$ cat config.mk
export PLATFORM = ihp-sg13g2
export DESIGN_NAME = sseg_scan_capture
export DESIGN_NICKNAME = d
export VERILOG_FILES = /design/src/rtl/sseg_scan_capture.sv
export SDC_FILE = /design/constraint.sdc
export NUM_CORES = 1
export LEC_CHECK = 0
export ABC_AREA = 1
export BUFFER_PORTS_ARGS = -buffer_cell sg13g2_buf_2
export CELL_PAD_IN_SITES_DETAIL_PLACEMENT = 1
export CELL_PAD_IN_SITES_GLOBAL_PLACEMENT = 1
export CORE_MARGIN = 30
export CORE_UTILIZATION = 37
export CTS_BUF_LIST = sg13g2_buf_4 sg13g2_buf_8
export DETAILED_ROUTE_END_ITERATION = 10
export PLACE_DENSITY_LB_ADDON = 0.08
export SLEW_MARGIN = 10
export SYNTH_ARGS = -nofsm -noshare
export SYNTH_HDL_FRONTEND = slang
export SYNTH_SLANG_ARGS = --single-unit
$ cat constraint.sdc
create_clock -name clk -period 2 [get_ports clk]
set_clock_uncertainty 0.2 [all_clocks]
set_input_delay 0.1 -clock clk [delete_from_list [all_inputs] [get_ports clk]]
set_output_delay 0.1 -clock clk [all_outputs]
set_load 0.02 [all_outputs]
$ cat src/rtl/sseg_scan_capture.sv
// Captures the scanned an/sseg/dp display bus, deglitches each digit slot,
// decodes segments back to BCD and presents whole 4-digit frames on valid/ready.
module sseg_scan_capture #(
  parameter int SETTLE  = 4,
  parameter int TIMEOUT = 1024
) (
  input  logic        clk,
  input  logic        reset,
  input  logic [3:0]  an,
  input  logic [6:0]  sseg,
  input  logic        dp,
  output logic        frame_valid,
  input  logic        frame_rdy,
  output logic [15:0] digits,
  output logic [3:0]  dp_out,
  output logic        bad_seg,
  output logic        bad_an,
  output logic        overrun,
  output logic        stale
);

  localparam int CW = $clog2(SETTLE + 1);
  localparam int IW = $clog2(TIMEOUT + 1);

  localparam logic [1:0] S_IDLE = 2'd0;
  localparam logic [1:0] S_WAIT = 2'd1;
  localparam logic [1:0] S_HELD = 2'd2;

  // Sample layout: {an[3:0], sseg[6:0], dp}
  logic [11:0]   r_samp;
  logic [11:0]   r_prev;
  logic [CW-1:0] r_cnt;
  logic [1:0]    r_state;
  logic [3:0]    r_mask;
  logic [15:0]   r_shadow;
  logic [3:0]    r_dp_shadow;
  logic [IW-1:0] r_idle;
  logic          r_valid;
  logic [15:0]   r_digits;
  logic [3:0]    r_dp_out;
  logic          r_bad_seg;
  logic          r_bad_an;
  logic          r_overrun;
  logic          r_stale;

  logic [3:0]    w_an;
  logic [6:0]    w_seg;
  logic          w_dp;
  logic          w_changed;
  logic [CW-1:0] w_cnt_next;
  logic          w_blank;
  logic          w_onehot;
  logic [1:0]    w_slot;
  logic [1:0]    w_state_next;
  logic          w_accept;
  logic          w_an_err;
  logic [4:0]    w_dec;
  logic [15:0]   w_shadow_next;
  logic [3:0]    w_dp_shadow_next;
  logic [3:0]    w_mask_acc;
  logic          w_complete;
  logic [IW-1:0] w_idle_next;
  logic          w_timeout;

  // Returns {undecodable, digit}
  function automatic logic [4:0] seg_decode(input logic [6:0] s);
    case (s)
      7'b1000000: seg_decode = {1'b0, 4'h0};
      7'b1111001: seg_decode = {1'b0, 4'h1};
      7'b0100100: seg_decode = {1'b0, 4'h2};
      7'b0110000: seg_decode = {1'b0, 4'h3};
      7'b0011001: seg_decode = {1'b0, 4'h4};
      7'b0010010: seg_decode = {1'b0, 4'h5};
      7'b0000010: seg_decode = {1'b0, 4'h6};
      7'b1111000: seg_decode = {1'b0, 4'h7};
      7'b0000000: seg_decode = {1'b0, 4'h8};
      7'b0010000: seg_decode = {1'b0, 4'h9};
      7'b1111111: seg_decode = {1'b0, 4'hA};
      default:    seg_decode = {1'b1, 4'hE};
    endcase
  endfunction

  assign w_an      = r_samp[11:8];
  assign w_seg     = r_samp[7:1];
  assign w_dp      = r_samp[0];
  assign w_changed = (r_samp != r_prev);
  assign w_blank   = (w_an == 4'hF);

  always_comb begin
    w_cnt_next = r_cnt;
    if (w_changed)
      w_cnt_next = CW'(1);
    else if (r_cnt != CW'(SETTLE))
      w_cnt_next = r_cnt + CW'(1);
  end

  always_comb begin
    w_onehot = 1'b1;
    w_slot   = 2'd0;
    case (w_an)
      4'b1110: w_slot = 2'd0;
      4'b1101: w_slot = 2'd1;
      4'b1011: w_slot = 2'd2;
      4'b0111: w_slot = 2'd3;
      default: w_onehot = 1'b0;
    endcase
  end

  // A changed sample (or any cycle in IDLE) re-evaluates the anodes from scratch
  always_comb begin
    w_state_next = r_state;
    w_accept     = 1'b0;
    w_an_err     = 1'b0;
    if (r_state == S_IDLE || w_changed) begin
      if (w_onehot) begin
        w_state_next = S_WAIT;
      end else begin
        w_state_next = S_IDLE;
        w_an_err     = ~w_blank;
      end
    end else if (r_state == S_WAIT && w_cnt_next >= CW'(SETTLE)) begin
      w_accept     = 1'b1;
      w_state_next = S_HELD;
    end
  end

  assign w_dec = seg_decode(w_seg);

  always_comb begin
    w_shadow_next    = r_shadow;
    w_dp_shadow_next = r_dp_shadow;
    w_mask_acc       = r_mask;
    if (w_accept) begin
      w_shadow_next[{w_slot, 2'b00} +: 4] = w_dec[3:0];
      w_dp_shadow_next[w_slot]            = ~w_dp;
      w_mask_acc[w_slot]                  = 1'b1;
    end
  end

  assign w_complete = w_accept && (w_mask_acc == 4'hF);

  always_comb begin
    w_idle_next = r_idle;
    if (w_accept)
      w_idle_next = '0;
    else if (r_idle != IW'(TIMEOUT))
      w_idle_next = r_idle + IW'(1);
  end

  assign w_timeout = (w_idle_next == IW'(TIMEOUT));

  always_ff @(posedge clk or negedge reset) begin
    if (!reset) begin
      r_samp      <= 12'hFFF;
      r_prev      <= 12'hFFF;
      r_cnt       <= '0;
      r_state     <= S_IDLE;
      r_mask      <= 4'h0;
      r_shadow    <= 16'h0000;
      r_dp_shadow <= 4'h0;
      r_idle      <= '0;
      r_valid     <= 1'b0;
      r_digits    <= 16'h0000;
      r_dp_out    <= 4'h0;
      r_bad_seg   <= 1'b0;
      r_bad_an    <= 1'b0;
      r_overrun   <= 1'b0;
      r_stale     <= 1'b0;
    end else begin
      r_samp      <= {an, sseg, dp};
      r_prev      <= r_samp;
      r_cnt       <= w_cnt_next;
      r_state     <= w_state_next;
      r_shadow    <= w_shadow_next;
      r_dp_shadow <= w_dp_shadow_next;
      r_idle      <= w_idle_next;

      if (w_complete || w_timeout)
        r_mask <= 4'h0;
      else
        r_mask <= w_mask_acc;

      // A completing frame wins over a same-cycle handshake and keeps valid high
      if (w_complete) begin
        r_digits <= w_shadow_next;
        r_dp_out <= w_dp_shadow_next;
        r_valid  <= 1'b1;
        if (r_valid && !frame_rdy)
          r_overrun <= 1'b1;
      end else if (r_valid && frame_rdy) begin
        r_valid <= 1'b0;
      end

      if (w_complete)
        r_stale <= 1'b0;
      else if (w_timeout)
        r_stale <= 1'b1;

      if (w_accept && w_dec[4])
        r_bad_seg <= 1'b1;
      if (w_an_err)
        r_bad_an <= 1'b1;
    end
  end

  assign frame_valid = r_valid;
  assign digits      = r_digits;
  assign dp_out      = r_dp_out;
  assign bad_seg     = r_bad_seg;
  assign bad_an      = r_bad_an;
  assign overrun     = r_overrun;
  assign stale       = r_stale;

endmodule
$ cat ihp-sg13g2_excerpts/config.mk
# Excerpt of ihp-sg13g2/config.mk
# The design's config.mk overrides what is set with ?=.
export DONT_USE_CELLS += \
sg13g2_lgcp_1 \
sg13g2_sighold \
sg13g2_slgcp_1 \
sg13g2_dfrbp_2
export IO_PLACER_V ?= Metal2
export IO_PLACER_H ?= Metal3
export CORE_MARGIN ?= 17.5
export PLACE_DENSITY ?= 0.65
export MIN_ROUTING_LAYER    ?= Metal2
export MAX_ROUTING_LAYER    ?= Metal5
$ cat ihp-sg13g2_excerpts/tech.lef
# Excerpt of ihp-sg13g2/lef/sg13g2_tech.lef
LAYER Metal2
  TYPE ROUTING ;
  DIRECTION VERTICAL ;
  PITCH 0.48 ;
  WIDTH 0.20 ;
END Metal2
LAYER Metal3
  TYPE ROUTING ;
  DIRECTION HORIZONTAL ;
  PITCH 0.42 ;
  WIDTH 0.20 ;
END Metal3
LAYER Metal4
  TYPE ROUTING ;
  DIRECTION VERTICAL ;
  PITCH 0.48 ;
  WIDTH 0.20 ;
END Metal4
LAYER Metal5
  TYPE ROUTING ;
  DIRECTION HORIZONTAL ;
  PITCH 0.42 ;
  WIDTH 0.20 ;
END Metal5
# Excerpt of ihp-sg13g2/lef/sg13g2_stdcell.lef
SITE CoreSite
  CLASS CORE ;
  SIZE 0.48 BY 3.78 ;
END CoreSite
$ cat ihp-sg13g2_excerpts/setRC.tcl
# Excerpt of ihp-sg13g2/setRC.tcl
# Resistance in kohm and capacitance in pF, per um of wire. Final timing uses extracted values instead.
set_layer_rc -layer Metal2 -resistance 2.53519E-03 -capacitance 1.69121E-04
set_layer_rc -layer Metal3 -resistance 1.54329E-03 -capacitance 1.82832E-04
set_layer_rc -layer Metal4 -resistance 6.31424E-04 -capacitance 1.66454E-04
set_layer_rc -layer Metal5 -resistance 6.84051E-04 -capacitance 8.57431E-05
set_wire_rc -signal -resistance 2.07259E-03 -capacitance 1.73072E-04
set_wire_rc -clock -resistance 2.48603E-03 -capacitance 1.44812E-04
$ cat ihp-sg13g2_excerpts/cells.lib
/* Excerpt of the cell library that the flow read, with its values unchanged. It holds, for a
   selection of cell families, the type with the most instances after synthesis of the first run.
   Some cells of the worst setup path after layout of the first run are included. Delay tables are
   given for some arcs of that path. Further tables are examples, with their first few index points
   only. Everything else is left out. */
/* ihp-sg13g2/lib/sg13g2_stdcell_typ_1p20V_25C.lib */
library (sg13g2_stdcell_typ_1p20V_25C) {
  delay_model : table_lookup;
  capacitive_load_unit (1,pf);
  leakage_power_unit : "1pW";
  time_unit : "1ns";
  voltage_unit : "1V";
  nom_temperature : 25;
  nom_voltage : 1.2;
  operating_conditions (sg13g2_stdcell_typ_1p20V_25C) {
    process : 1;
    temperature : 25;
    voltage : 1.2;
  }
  lu_table_template (TIMING_DELAY_7x7ds1) {
    variable_1 : input_net_transition;
    variable_2 : total_output_net_capacitance;
  }
  power_lut_template (passive_POWER_7x1ds1) {
    variable_1 : input_transition_time;
  }
  cell (sg13g2_buf_4) {
    area : 14.5152;
    pin (X) {
      direction : "output";
      function : "A";
      timing () {
        related_pin : "A";
        timing_sense : positive_unate;
        timing_type : combinational;
        cell_rise (TIMING_DELAY_7x7ds1) {
          index_1 ("0.0186, 0.0966, 0.174, 0.3294, 0.6408, 1.263, 2.5074");
          index_2 ("0.001, 0.0936, 0.156, 0.2592, 0.432, 0.72, 1.2");
          values ( \
            "0.0708627, 0.146472, 0.190494, 0.262318, 0.382614, 0.582578, 0.915767", \
            "0.112562, 0.189354, 0.233147, 0.305124, 0.425221, 0.625319, 0.958699", \
            "0.142069, 0.221334, 0.264958, 0.336668, 0.456993, 0.657009, 0.989728", \
            "0.186016, 0.270647, 0.313167, 0.384914, 0.504516, 0.704125, 1.03711", \
            "0.250398, 0.343617, 0.387176, 0.458528, 0.576566, 0.774763, 1.10751", \
            "0.343592, 0.452729, 0.497676, 0.567669, 0.685707, 0.882699, 1.21466", \
            "0.476174, 0.609273, 0.659483, 0.731131, 0.84833, 1.04444, 1.3752" \
          );
        }
      }
    }
    pin (A) {
      direction : "input";
      capacitance : 0.00370215;
    }
  }
  cell (sg13g2_dfrbpq_1) {
    area : 48.9888;
    cell_leakage_power : 510.516;
    pin (Q) {
      direction : "output";
      function : "IQ";
    }
    pin (CLK) {
      direction : "input";
      capacitance : 0.00276968;
      internal_power () {
        rise_power (passive_POWER_7x1ds1) {
          index_1 ("0.0186, 0.0966");
          values ( \
            "0.0110468, 0.0106605" \
          );
        }
      }
    }
    pin (D) {
      direction : "input";
      capacitance : 0.00141962;
    }
    pin (RESET_B) {
      direction : "input";
      capacitance : 0.00508666;
    }
    ff (IQ,IQN) {
      clear : "RESET_B'";
      clocked_on : "CLK";
      next_state : "D";
    }
  }
  cell (sg13g2_inv_1) {
    area : 5.4432;
    cell_leakage_power : 63.0032;
    pin (Y) {
      direction : "output";
      function : "!(A)";
    }
    pin (A) {
      direction : "input";
      capacitance : 0.00286745;
    }
  }
  cell (sg13g2_nand2_1) {
    area : 7.2576;
    cell_leakage_power : 81.2456;
    pin (Y) {
      direction : "output";
      function : "!(A*B)";
      timing () {
        related_pin : "A";
        timing_sense : negative_unate;
        timing_type : combinational;
        cell_fall (TIMING_DELAY_7x7ds1) {
          index_1 ("0.0186, 0.0966, 0.174, 0.3294, 0.6408, 1.263, 2.5074");
          index_2 ("0.001, 0.0234, 0.039, 0.0648, 0.108, 0.18, 0.3");
          values ( \
            "0.0301493, 0.124142, 0.187883, 0.29313, 0.469409, 0.762919, 1.25192", \
            "0.0529312, 0.165599, 0.230177, 0.335584, 0.511926, 0.805905, 1.2946", \
            "0.0657727, 0.201198, 0.27019, 0.377409, 0.55381, 0.84744, 1.33675", \
            "0.083334, 0.257155, 0.338092, 0.455491, 0.636576, 0.930417, 1.41947", \
            "0.108238, 0.339725, 0.442995, 0.58445, 0.789091, 1.09727, 1.58804", \
            "0.142924, 0.458353, 0.594399, 0.778627, 1.03151, 1.38982, 1.91688", \
            "0.191579, 0.617376, 0.80621, 1.05328, 1.38733, 1.84044, 2.47157" \
          );
        }
      }
    }
    pin (A) {
      direction : "input";
      capacitance : 0.00288593;
    }
    pin (B) {
      direction : "input";
      capacitance : 0.00297812;
    }
  }
  cell (sg13g2_nor2_1) {
    area : 7.2576;
    cell_leakage_power : 82.9235;
    pin (Y) {
      direction : "output";
      function : "!(A+B)";
    }
    pin (A) {
      direction : "input";
      capacitance : 0.00304068;
    }
    pin (B) {
      direction : "input";
      capacitance : 0.00291906;
    }
  }
  cell (sg13g2_nor3_2) {
    area : 16.3296;
    pin (Y) {
      direction : "output";
      function : "!(A+B+C)";
      timing () {
        related_pin : "B";
        timing_sense : negative_unate;
        timing_type : combinational;
        cell_rise (TIMING_DELAY_7x7ds1) {
          index_1 ("0.0186, 0.0966, 0.174, 0.3294, 0.6408, 1.263, 2.5074");
          index_2 ("0.001, 0.0468, 0.078, 0.1296, 0.216, 0.36, 0.6");
          values ( \
            "0.0646975, 0.269395, 0.406645, 0.633352, 1.01275, 1.64505, 2.69874", \
            "0.0892436, 0.298488, 0.43628, 0.663492, 1.04352, 1.67575, 2.72967", \
            "0.103805, 0.324675, 0.46273, 0.689967, 1.07028, 1.70316, 2.75697", \
            "0.121817, 0.374676, 0.516109, 0.744561, 1.12484, 1.75806, 2.81241", \
            "0.144463, 0.459076, 0.61494, 0.853322, 1.23753, 1.87139, 2.92623", \
            "0.178861, 0.584793, 0.771326, 1.04058, 1.44919, 2.09473, 3.1501", \
            "0.233236, 0.762208, 1.00207, 1.33103, 1.8054, 2.50736, 3.5984" \
          );
        }
      }
    }
    pin (A) {
      direction : "input";
      capacitance : 0.00575969;
    }
    pin (B) {
      direction : "input";
      capacitance : 0.0057518;
    }
    pin (C) {
      direction : "input";
      capacitance : 0.00557185;
    }
  }
}
; Use of the excerpt's cells after synthesis of the first run
[synth_cell_usage]
columns = cell, count, area_um2
row1 = nand2_1, 130, 943.5
row2 = dfrbpq_1, 89, 4360.0
row3 = inv_1, 43, 234.1
row4 = nor2_1, 28, 203.2
row5 = nor3_2, 2, 32.7
row6 = other types (18), 123, 1268.3
row7 = total, 415, 7041.7

; Slew, load and delay along the final worst setup path of the first run
; Extracted parasitics: loads include the wires, and delays are computed at the effective capacitance, not at the whole load.
[layout_path_start]
path_type = register -> register
launch_clock_arrival_ns = 0.3353
[layout_path_arcs]
columns = cell, pins, edge_in_out, input_wire_delay_ns, input_transition_ns, fanout, load_cap_pF, cell_delay_ns, out_arrival_ns
row1 = dfrbpq_2, CLK to Q, rise to rise, 0.0000, 0.0346, 6, 0.0298, 0.2199, 0.5552
row2 = xnor2_1, B to Y, rise to rise, 0.0005, 0.0716, 1, 0.0074, 0.1092, 0.6649
row3 = nand2_1, B to Y, rise to fall, 0.0001, 0.0938, 1, 0.0036, 0.0712, 0.7363
row4 = nor2_1, B to Y, fall to rise, 0.0000, 0.0416, 2, 0.0084, 0.0873, 0.8236
row5 = nand3_1, A to Y, rise to fall, 0.0001, 0.0875, 2, 0.0093, 0.1207, 0.9443
row6 = nor3_2, B to Y, fall to rise, 0.0000, 0.1049, 2, 0.0132, 0.1470, 1.0913
row7 = buf_8, A to X, rise to rise, 0.0001, 0.1202, 8, 0.0342, 0.1144, 1.2058
row8 = nand2_1, A to Y, rise to fall, 0.0003, 0.0339, 2, 0.0089, 0.0691, 1.2751
row9 = nand2b_1, B to Y, fall to rise, 0.0001, 0.0649, 3, 0.0103, 0.0725, 1.3477
row10 = nand2_1, A to Y, rise to fall, 0.0001, 0.0613, 1, 0.0079, 0.0747, 1.4226
row11 = nor3_2, B to Y, fall to rise, 0.0001, 0.0614, 1, 0.0098, 0.1177, 1.5404
row12 = buf_8, A to X, rise to rise, 0.0001, 0.0987, 5, 0.0267, 0.1044, 1.6449
row13 = buf_4, A to X, rise to rise, 0.0002, 0.0297, 7, 0.0313, 0.1013, 1.7464
row14 = nand2_1, A to Y, rise to fall, 0.0003, 0.0466, 1, 0.0055, 0.0587, 1.8054
row15 = nand2_1, B to Y, fall to rise, 0.0001, 0.0538, 1, 0.0023, 0.0422, 1.8477
[layout_capture]
arrival_time_ns = 1.8477
required_ns = 2.0214
slack_ns = 0.1738

==> flow_summary.yaml, run 1 <==
sta:
  tightest_slew_ns: 0.335
  finalCriticalPeriod_ns: 1.83
  fmax_mhz: 548
  setup_viol: 0
  drv_fanout: 1
  fin_crit_sh_pct: 91.3
  relSlewSlack_pct: 86.6
  hold_violations: 0
  slew_violations: 0
finish:
  mostFrequentLayoutCells: "nand2_1 (126), dfrbpq_1 (85), inv_1 (50)"
  final_cell_area_um2: 8550
  fin_nets: 554
  stdcell_count: 544
  n_antenna_cell: 0
  final_common_cell: "nand2_1"
  syn_to_final_growth_pct: 21.4
  drive_above_1_share_pct: 15.4
route:
  wirelength_mm: 13.2
  postRouteAntennaNets: 0
  firstDrtPassIters: 4
  wire_per_inst_um: 24.2
  drc: 0
  drt_iter0_drc: 120
  viasPerCell: 5.43
  vias: 2955
clock_tree:
  cts.clk_slew.worst_paths_ns: 0.04
  htree_levels: 4
  ctsRootBufferMaster: "buf_4"
  clock_latency_ns: 0.34
  cts_tree: "done"
  clock_sinks: 89
  clockBufferDepth: 2
  cts_buffers: 17
placement:
  placed_cells: 494
  post-dp-hpwl_mm: 10.0
  finalWeightedCongestion: 0.497
  place_area_um2: 7670
  portBuffers: 39
power:
  p_leak_uw: 0.634
  ir_drop_v: 0.00561
  power_per_cell_area_nw_per_um2: 422
  p_total_uw: 3610
critical_path:
  cpMostUsedCell: "nand2_1"
  setup.worst_path.class: "reg -> reg"
  cp-startpoint: "r_samp[5]$_DFF_PN1_"
  path_cells: "xnor2_1, nand2_1, nor2_1, nand3_1, nor3_2, buf_8, nand2_1, nand2b_1, nand2_1, nor3_2, buf_8, buf_4, nand2_1, nand2_1"
  endpoint_kind: "register"
  r2r_cells: 14
  cp.arrival_ns: 1.85
  critPathMaxStageDelay_ns: 0.22
  cp-endpoint: "digits[8]$_DFFE_PN0P_"
  startpoint_type: "register"
  rr_endpoint: "digits[8]$_DFFE_PN0P_"
  worstPathMaxFanout: 8
  r2r-start: "r_samp[5]$_DFF_PN1_"
  cp_slowest_cell: "dfrbpq_2"
  rrSetupSlack_ns: 0.17
  critical_path_required_ns: 2.02
synth:
  synth_nets: 430
  avgSynthCellArea_um2: 17.0
  syn_inst: 415
  synth_area_leader_cell: "dfrbpq_1"
  synth_area_leaders: "dfrbpq_1 (62%), nand2_1 (13%), inv_1 (3.3%)"
  synth_area_um2: 7040
  yosysSeqAreaShare_pct: 61.9
  synth.ff_latch_count: 89
  synth.yosys.warnings: 1
  yosysTopAreaCellShare_pct: 61.9
  ys.flop_type: "dfrbpq_1"
  synth.distinct_cells: 23
floorplanning:
  nWellTaps: 0
  start_util_pct: 37.7
  coreArea_um2: 18700
  fp.dieH_um: 198
  ios: 40
  die_area_um2: 39200
  row_count: 36
  fp.dieW_um: 198
global_routing:
  grt_usage_pct: 4.70
  grt_max_degree: 17
  overflow: 0
  grt_antenna_before_repair: 0
  grt_pass1_vias: 3240
  grt_first_pass_wirelength_mm: 20.9
job:
  drv_cap: 0
outcome:
  status: "finished, violations left"
  failed_checks: "fanout limit"
min_path:
  min_path_type: "in -> reg"
-- power breakdown --
group | internal (uW) | switching [uW]
sequential | 2400 | 11.6
combinational | 52.0 | 63.0
clock | 614 | 463
total | 3070 | 537
-- flip-flops by register name, indices dropped and copies added (netlist names) --
signal and flops:
r_samp 12, dp_out 4, r_dp_shadow 4, r_state 2, bad_seg 1, r_mask 4
stale 1, r_shadow 16, r_cnt 3, r_idle 11, frame_valid 1, overrun 1
bad_an 1, r_prev 12, digits 16
-- worst max-delay path, delay by kind of cell, from the launching register on --
family        cells  cell delay [ns]
simple gates     10             0.86
buf+inv           3             0.31
flops             1             0.22
xor+xnor          1             0.11
-- per-layer routing --
layer	GRT usage, %	share of wire [%]	wire length (um)
Metal2	11.4	53	7030
Metal3	7.79	46	6030
Metal4	0	0.80	105
Metal5	0	0	0
-- synthesized netlist by cell type (all sizes together), types with 2 or more instances --
master,count
dfrbpq,89
inv,43
nor2,28
nor2b,21
xnor2,16
nand4,4
a21oi,6
nand3,17
o21ai,25
nor4,3
buf,7
nand2,131
a21o,2
xor2,2
nor3,11
nand2b,8
-- worst min path at each step --
stage	startpoint	slack (ns)	endpoint	cells after the start
after floorplan	dp	-0.05	r_samp[0]$_DFF_PN1_	1
after global placement	sseg[1]	0.008	r_samp[2]$_DFF_PN1_	2
after detailed placement	sseg[3]	0.01	r_samp[4]$_DFF_PN1_	2
after CTS	sseg[2]	0.002	r_samp[3]$_DFF_PN1_	3
after global routing	sseg[0]	0.002	r_samp[1]$_DFF_PN1_	3
final	sseg[1]	0.03	r_samp[2]$_DFF_PN1_	3
-- through the flow --
step | worst slack, ns | TNS (ns) | hold slack (ns) | utilization (%)
after detailed placement | -0.0244 | -0.166 | 0.0108 | 41.1
after global routing | -0.0327 | -0.128 | 0.00200 | 45.8
after floorplan | 0.205 | 0 | -0.0492 | -
after CTS | -0.00912 | -0.0381 | 0.00223 | 44.6
after global placement | 0.0322 | 0 | 0.00785 | 41.1
final | 0.174 | 0 | 0.0252 | 45.8
-- cell families after synthesis --
| logic type | count (synthesis) | synth area share, % |
|---|---|---|
| XOR/XNOR | 18 | 3.71 |
| AO/OA/AOI/OAI | 33 | 4.35 |
| buffers and inverters | 50 | 4.56 |
| AND/OR/NAND/NOR | 225 | 25.5 |
| flip-flops | 89 | 61.9 |
-- layout make-up --
type / count / area (um^2)
Clock inverter: 7 / 38.1
Inverter: 43 / 234
Fill cell: 1266 / 10100
Sequential cell: 89 / 4370
Clock buffer: 17 / 392
Timing Repair Buffer: 112 / 1120
Multi-Input combinational cell: 276 / 2400
-- what timing repair did --
| action | CTS | global route |
|---|---|---|
| setup endpoints to repair | 24 | 32 |
| hold buffers | 14 | 3 |
| gates cloned | 0 | 0 |
| pin swaps | 0 | 5 |
| resized for setup | 3 | 19 |
| setup buffers | 0 | 9 |
| endpoints found under the hold margin | 22 | 3 |
Power figures use the tool's default switching activity.
==> run 2, diff against run 1 <==
--- a/config.mk
+++ b/config.mk
@@ -13,7 +13,7 @@
 export CORE_UTILIZATION = 37
 export CTS_BUF_LIST = sg13g2_buf_4 sg13g2_buf_8
 export DETAILED_ROUTE_END_ITERATION = 10
-export PLACE_DENSITY_LB_ADDON = 0.08
+export PLACE_DENSITY_LB_ADDON = 0.05
 export SLEW_MARGIN = 10
 export SYNTH_ARGS = -nofsm -noshare
 export SYNTH_HDL_FRONTEND = slang
==> flow_summary.yaml, run 2 (same netlist as run 1, synthesis figures left out) <==
outcome:
  status: "finished, violations left"
  failed_checks: "fanout limit"
route:
  postRouteAntennaNets: 0
  drc: 0
  wirelength_mm: 13.0
  viasPerCell: 5.41
  firstDrtPassIters: 4
  vias: 2930
  drt_iter0_drc: 86
  wire_per_inst_um: 24.0
finish:
  drive_above_1_share_pct: 15.1
  n_antenna_cell: 0
  mostFrequentLayoutCells: "nand2_1 (128), dfrbpq_1 (89), inv_1 (50)"
  multi_input_area_um2: 2390
  regArea_um2: 4360
  syn_to_final_growth_pct: 20.9
  fillers: 1291
  fin_nets: 552
  stdcell_count: 542
  final_common_cell: "nand2_1"
critical_path:
  endpoint_kind: "register"
  r2r-start: "r_samp[9]$_DFF_PN1_"
  critPathMaxStageDelay_ns: 0.24
  critical_path_required_ns: 2.02
  startpoint_type: "register"
  r2r_cells: 14
  worstPathMaxFanout: 6
  cp_slowest_cell: "dfrbpq_1"
  setup.worst_path.class: "reg -> reg"
  cp.arrival_ns: 1.83
  path_cells: "xnor2_1, nand2_1, nor2_1, nand3_1, nor3_2, buf_1, a21oi_1, inv_1, nand2_1, nor2b_1, nand2_2, buf_2, nand2_1, nand2_1"
  cpMostUsedCell: "nand2_1"
  rr_endpoint: "digits[8]$_DFFE_PN0P_"
  rrSetupSlack_ns: 0.19
placement:
  placed_cells: 498
  post-dp-hpwl_mm: 10.2
  portBuffers: 39
  finalWeightedCongestion: 0.496
floorplanning:
  row_count: 36
  fp.dieW_um: 198
  start_util_pct: 37.7
  fp.dieH_um: 198
  nWellTaps: 0
  ios: 40
  coreArea_um2: 18700
  die_area_um2: 39200
sta:
  tightest_slew_ns: 0.383
  finalCriticalPeriod_ns: 1.81
  drv_fanout: 1
  slew_violations: 0
  fmax_mhz: 553
  setup_viol: 0
  hold_violations: 0
  final.setup.tns_ns: 0
  fin_crit_sh_pct: 90.4
  rsz0062_at_grt: "false"
  relSlewSlack_pct: 84.7
global_routing:
  grt_first_pass_wirelength_mm: 20.8
  grt_antenna_before_repair: 0
  overflow: 0
  grt_pass1_vias: 3239
  grt_max_degree: 17
  grt_usage_pct: 4.63
clock_tree:
  htree_levels: 4
  cts_buffers: 17
  cts.clk_slew.worst_paths_ns: 0.03
  clock_sinks: 89
  cts_tree: "done"
  clockBufferDepth: 2
  clock_latency_ns: 0.33
  ctsRootBufferMaster: "buf_4"
power:
  ir_drop_v: 0.00828
  p_leak_uw: 0.634
  p_seq_share_pct: 67.0
  internal-power_uw: 3070
  sw_frac_of_total_pct: 14.7
  switchingPower_uw: 526
  power_per_cell_area_nw_per_um2: 422
  p_clk_share_pct: 29.7
  p_comb_share_pct: 3.3
min_path:
  min_path_type: "in -> reg"
  holdPathEnd: "r_samp[3]$_DFF_PN1_"
  min_from: "sseg[2]"
  worstHoldPathCells: 3
job:
  drv_cap: 0
[run 2: area by class of cell]
type,instances,share of cell area [%]
Sequential cell,89,51.2
Timing Repair Buffer,110,12.9
Multi-Input combinational cell,276,28.1
Inverter,43,2.75
Clock inverter,7,0.448
Clock buffer,17,4.60
[run 2: worst max-delay path by stage]
stage,from,cells after the start,to,slack (ns)
after floorplan,r_samp[7]$_DFF_PN1_,12,dp_out[3]$_DFFE_PN0P_,0.21
after global placement,r_samp[7]$_DFF_PN1_,12,r_mask[1]$_DFF_PN0_,0.13
after detailed placement,r_samp[7]$_DFF_PN1_,12,digits[8]$_DFFE_PN0P_,0.10
after CTS,r_samp[7]$_DFF_PN1_,13,digits[8]$_DFFE_PN0P_,0.09
after global routing,r_samp[4]$_DFF_PN1_,14,digits[11]$_DFFE_PN0P_,0.01
final,r_samp[9]$_DFF_PN1_,14,digits[8]$_DFFE_PN0P_,0.19
[run 2: repair_timing]
item                                    4_1_cts  5_1_grt
resized for setup                             0       11
setup buffers                                 0        3
endpoints found under the hold margin        31        3
endpoints found under the setup margin        0       25
hold buffers                                 14        3
[run 2: power groups by stage]
| stage | clock network (uW) | logic (uW) | registers, uW |
|---|---|---|---|
| after global routing | 1170 | 133 | 2410 |
| after CTS | 1100 | 116 | 2410 |
| after detailed placement | 0 | 98.8 | 2430 |
| final | 1070 | 118 | 2410 |
| after floorplan | 0 | 35.6 | 2440 |
| after global placement | 0 | 97.6 | 2430 |
[run 2: layer usage]
layer	global-route usage, %	wire, um
Metal2	11.1	7080
Metal3	7.81	5890
Metal4	0	10
Metal5	0	0
[run 2: through the flow]
stage / setup slack (ns) / power, uW / hold slack (ns) / util (%) / instance area [um^2]
floorplan: 0.205 / 2470 / -0.0492 / - / 7040
global placement: 0.125 / 2530 / 0.00860 / 41.5 / 7750
detailed placement: 0.101 / 2530 / 0.0107 / 41.5 / 7750
CTS: 0.0896 / 3620 / 0.00154 / 45.0 / 8410
global route: 0.0106 / 3710 / 0.00917 / 45.6 / 8510
finish: 0.193 / 3590 / 0.0328 / 45.6 / 8510
[run 2: worst max-delay path, delay by kind of cell, from the launching register on]
family | cells | cell delay, ns
AOI/OAI and AO/OA | 1 | 0.09
xor gates and xnor gates | 1 | 0.12
buffers and inverters | 3 | 0.29
DFF | 1 | 0.24
and+or+nand+nor | 9 | 0.77
==> run 3, diff against run 2 <==
--- a/config.mk
+++ b/config.mk
@@ -11,9 +11,8 @@
 export CELL_PAD_IN_SITES_GLOBAL_PLACEMENT = 1
 export CORE_MARGIN = 30
 export CORE_UTILIZATION = 37
-export CTS_BUF_LIST = sg13g2_buf_4 sg13g2_buf_8
 export DETAILED_ROUTE_END_ITERATION = 10
-export PLACE_DENSITY_LB_ADDON = 0.05
+export PLACE_DENSITY = 0.69
 export SLEW_MARGIN = 10
 export SYNTH_ARGS = -nofsm -noshare
 export SYNTH_HDL_FRONTEND = slang
==> flow_summary.yaml, run 3 (same netlist as run 1, synthesis figures left out) <==
outcome:
  status: "finished, violations left"
  failed_checks: "fanout limit"
global_routing:
  overflow: 0
  grt_max_degree: 17
  grtUsagemetal4_pct: 0.0791
  grt_first_pass_wirelength_mm: 20.6
  grt_antenna_before_repair: 0
  grt_usage_pct: 4.59
  grt_pass1_vias: 3215
  gr-usage-metal3_pct: 7.36
  grt-busiest-layer: "Metal2"
  use_metal2_pct: 11.4
critical_path:
  worstPathMaxFanout: 5
  critical_path_required_ns: 2.02
  r2r_cells: 14
  setup.worst_path.class: "reg -> reg"
  cp.arrival_ns: 1.93
  startpoint_type: "register"
  endpoint_kind: "register"
power:
  p_seq_share_pct: 67.2
  switchingPower_uw: 525
  p_leak_uw: 0.637
  p_total_uw: 3590
  p_comb_share_pct: 3.1
  internal-power_uw: 3060
  power_per_cell_area_nw_per_um2: 423
  ir_drop_v: 0.00562
  p_clk_share_pct: 29.7
  sw_frac_of_total_pct: 14.6
finish:
  mostFrequentLayoutCells: "nand2_1 (125), dfrbpq_1 (86), inv_1 (50)"
  final_common_cell: "nand2_1"
  stdcell_count: 538
  syn_to_final_growth_pct: 20.4
  drive_above_1_share_pct: 16.4
  n_antenna_cell: 0
  fillers: 1274
  fin_nets: 548
route:
  postRouteAntennaNets: 0
  wl_metal4_um: 138
  drc: 0
  viasPerCell: 5.48
  vias: 2947
  firstDrtPassIters: 4
  wire_per_inst_um: 24.5
  metal3_length_mm: 5.70
  wl_metal2_mm: 7.36
  wirelength_mm: 13.2
  drt_iter0_drc: 117
floorplanning:
  fp.dieH_um: 198
  die_area_um2: 39200
  coreArea_um2: 18700
  ios: 40
  fp.dieW_um: 198
  row_count: 36
  nWellTaps: 0
  start_util_pct: 37.7
sta:
  relSlewSlack_pct: 83.8
  drv_fanout: 1
  hold_violations: 0
  fmax_mhz: 523
  finalCriticalPeriod_ns: 1.91
  setup_viol: 0
  tightest_slew_ns: 0.407
  fin_hold_ws_ns: 0.0242
  finalWorstSetupSlack_ns: 0.0890
  slew_violations: 0
  fin_crit_sh_pct: 95.5
clock_tree:
  htree_levels: 4
  clock_sinks: 89
  clockBufferDepth: 2
  cts_tree: "done"
  clock_latency_ns: 0.34
  cts.clk_slew.worst_paths_ns: 0.03
  ctsRootBufferMaster: "buf_4"
  cts_buffers: 17
min_path:
  min_path_type: "reg -> reg"
  worstHoldPathCells: 0
placement:
  pre_cts_ws_ns: 0.0377
  post-dp-hpwl_mm: 10.3
  finalWeightedCongestion: 0.492
  placed_cells: 488
  portBuffers: 39
job:
  drv_cap: 0
[run 3: cell count changes in the layout (fill, tap and decap cells not counted), sizes merged]
cell,before,now
dlygate4sd3,17,14
buf,110,109
[run 3: power by group through the flow]
| stage | combinational (uW) | sequential [uW] | clock (uW) |
|---|---|---|---|
| 6_report | 112 | 2410 | 1070 |
| 5_1_grt | 126 | 2410 | 1160 |
| 4_1_cts | 111 | 2410 | 1090 |
| 3_5_place_dp | 94.4 | 2430 | 0 |
| 3_3_place_gp | 91.3 | 2430 | 0 |
| 2_1_floorplan | 35.6 | 2440 | 0 |
[run 3: what timing repair did]
action | CTS | global route
hold endpoints to repair | 21 | 0
hold buffers | 14 | 0
endpoints found under the setup margin | 0 | 30
setup buffers | 0 | 12
gates resized for setup | 0 | 27
[run 3: layer usage]
| layer | share of wire [%] | vias up |
|---|---|---|
| Metal1 | - | 1616 |
| Metal2 | 56 | 1312 |
| Metal3 | 43 | 19 |
| Metal4 | 1.0 | 0 |
| Metal5 | 0 | - |
[run 3: worst paths after layout]
path                                 startpoint               endpoint  slack, ns
setup / recovery            r_samp[1]$_DFF_PN1_  digits[1]$_DFFE_PN0P_       0.09
hold / removal             r_samp[10]$_DFF_PN1_   r_prev[10]$_DFF_PN1_       0.02
setup reg to reg            r_samp[1]$_DFF_PN1_  digits[1]$_DFFE_PN0P_       0.09
hold reg to reg            r_samp[10]$_DFF_PN1_   r_prev[10]$_DFF_PN1_       0.02
max in group asynchronous                 reset    r_idle[1]$_DFF_PN0_       0.83
min in group asynchronous                 reset  digits[1]$_DFFE_PN0P_       0.14
[run 3: final cells by class]
class | count | area, um^2 | share of cell area, %
clock inverters | 7 | 38.1 | 0.449
clock buffers | 17 | 392 | 4.62
repair buffers | 106 | 1030 | 12.2
flip-flops and latches | 89 | 4370 | 51.5
multi-input cells | 276 | 2410 | 28.5
inverters | 43 | 234 | 2.76
[run 3: metrics by stage]
| step | cell area, um^2 | utilization, % | setup TNS [ns] |
|---|---|---|---|
| 5_1_grt | 8480 | 45.4 | -1.35 |
| 6_report | 8480 | 45.4 | 0 |
| 4_1_cts | 8290 | 44.4 | 0 |
| 3_5_place_dp | 7630 | 40.8 | 0 |
| 3_3_place_gp | 7630 | 40.8 | 0 |
| 2_1_floorplan | 7040 | - | 0 |
[run 3: critical path, stage by stage (launching register included)]
cell and delay [ns]:
dfrbpq_1 0.22, xnor2_1 0.11, nand2_1 0.07, nor2_2 0.07, nand3_1 0.12, nor3_2 0.19, buf_2 0.14, a21oi_1 0.10
inv_1 0.07, nand2_1 0.07, nor2b_1 0.10, nand2_2 0.11, buf_2 0.13, nand2_1 0.05, nand2_1 0.05
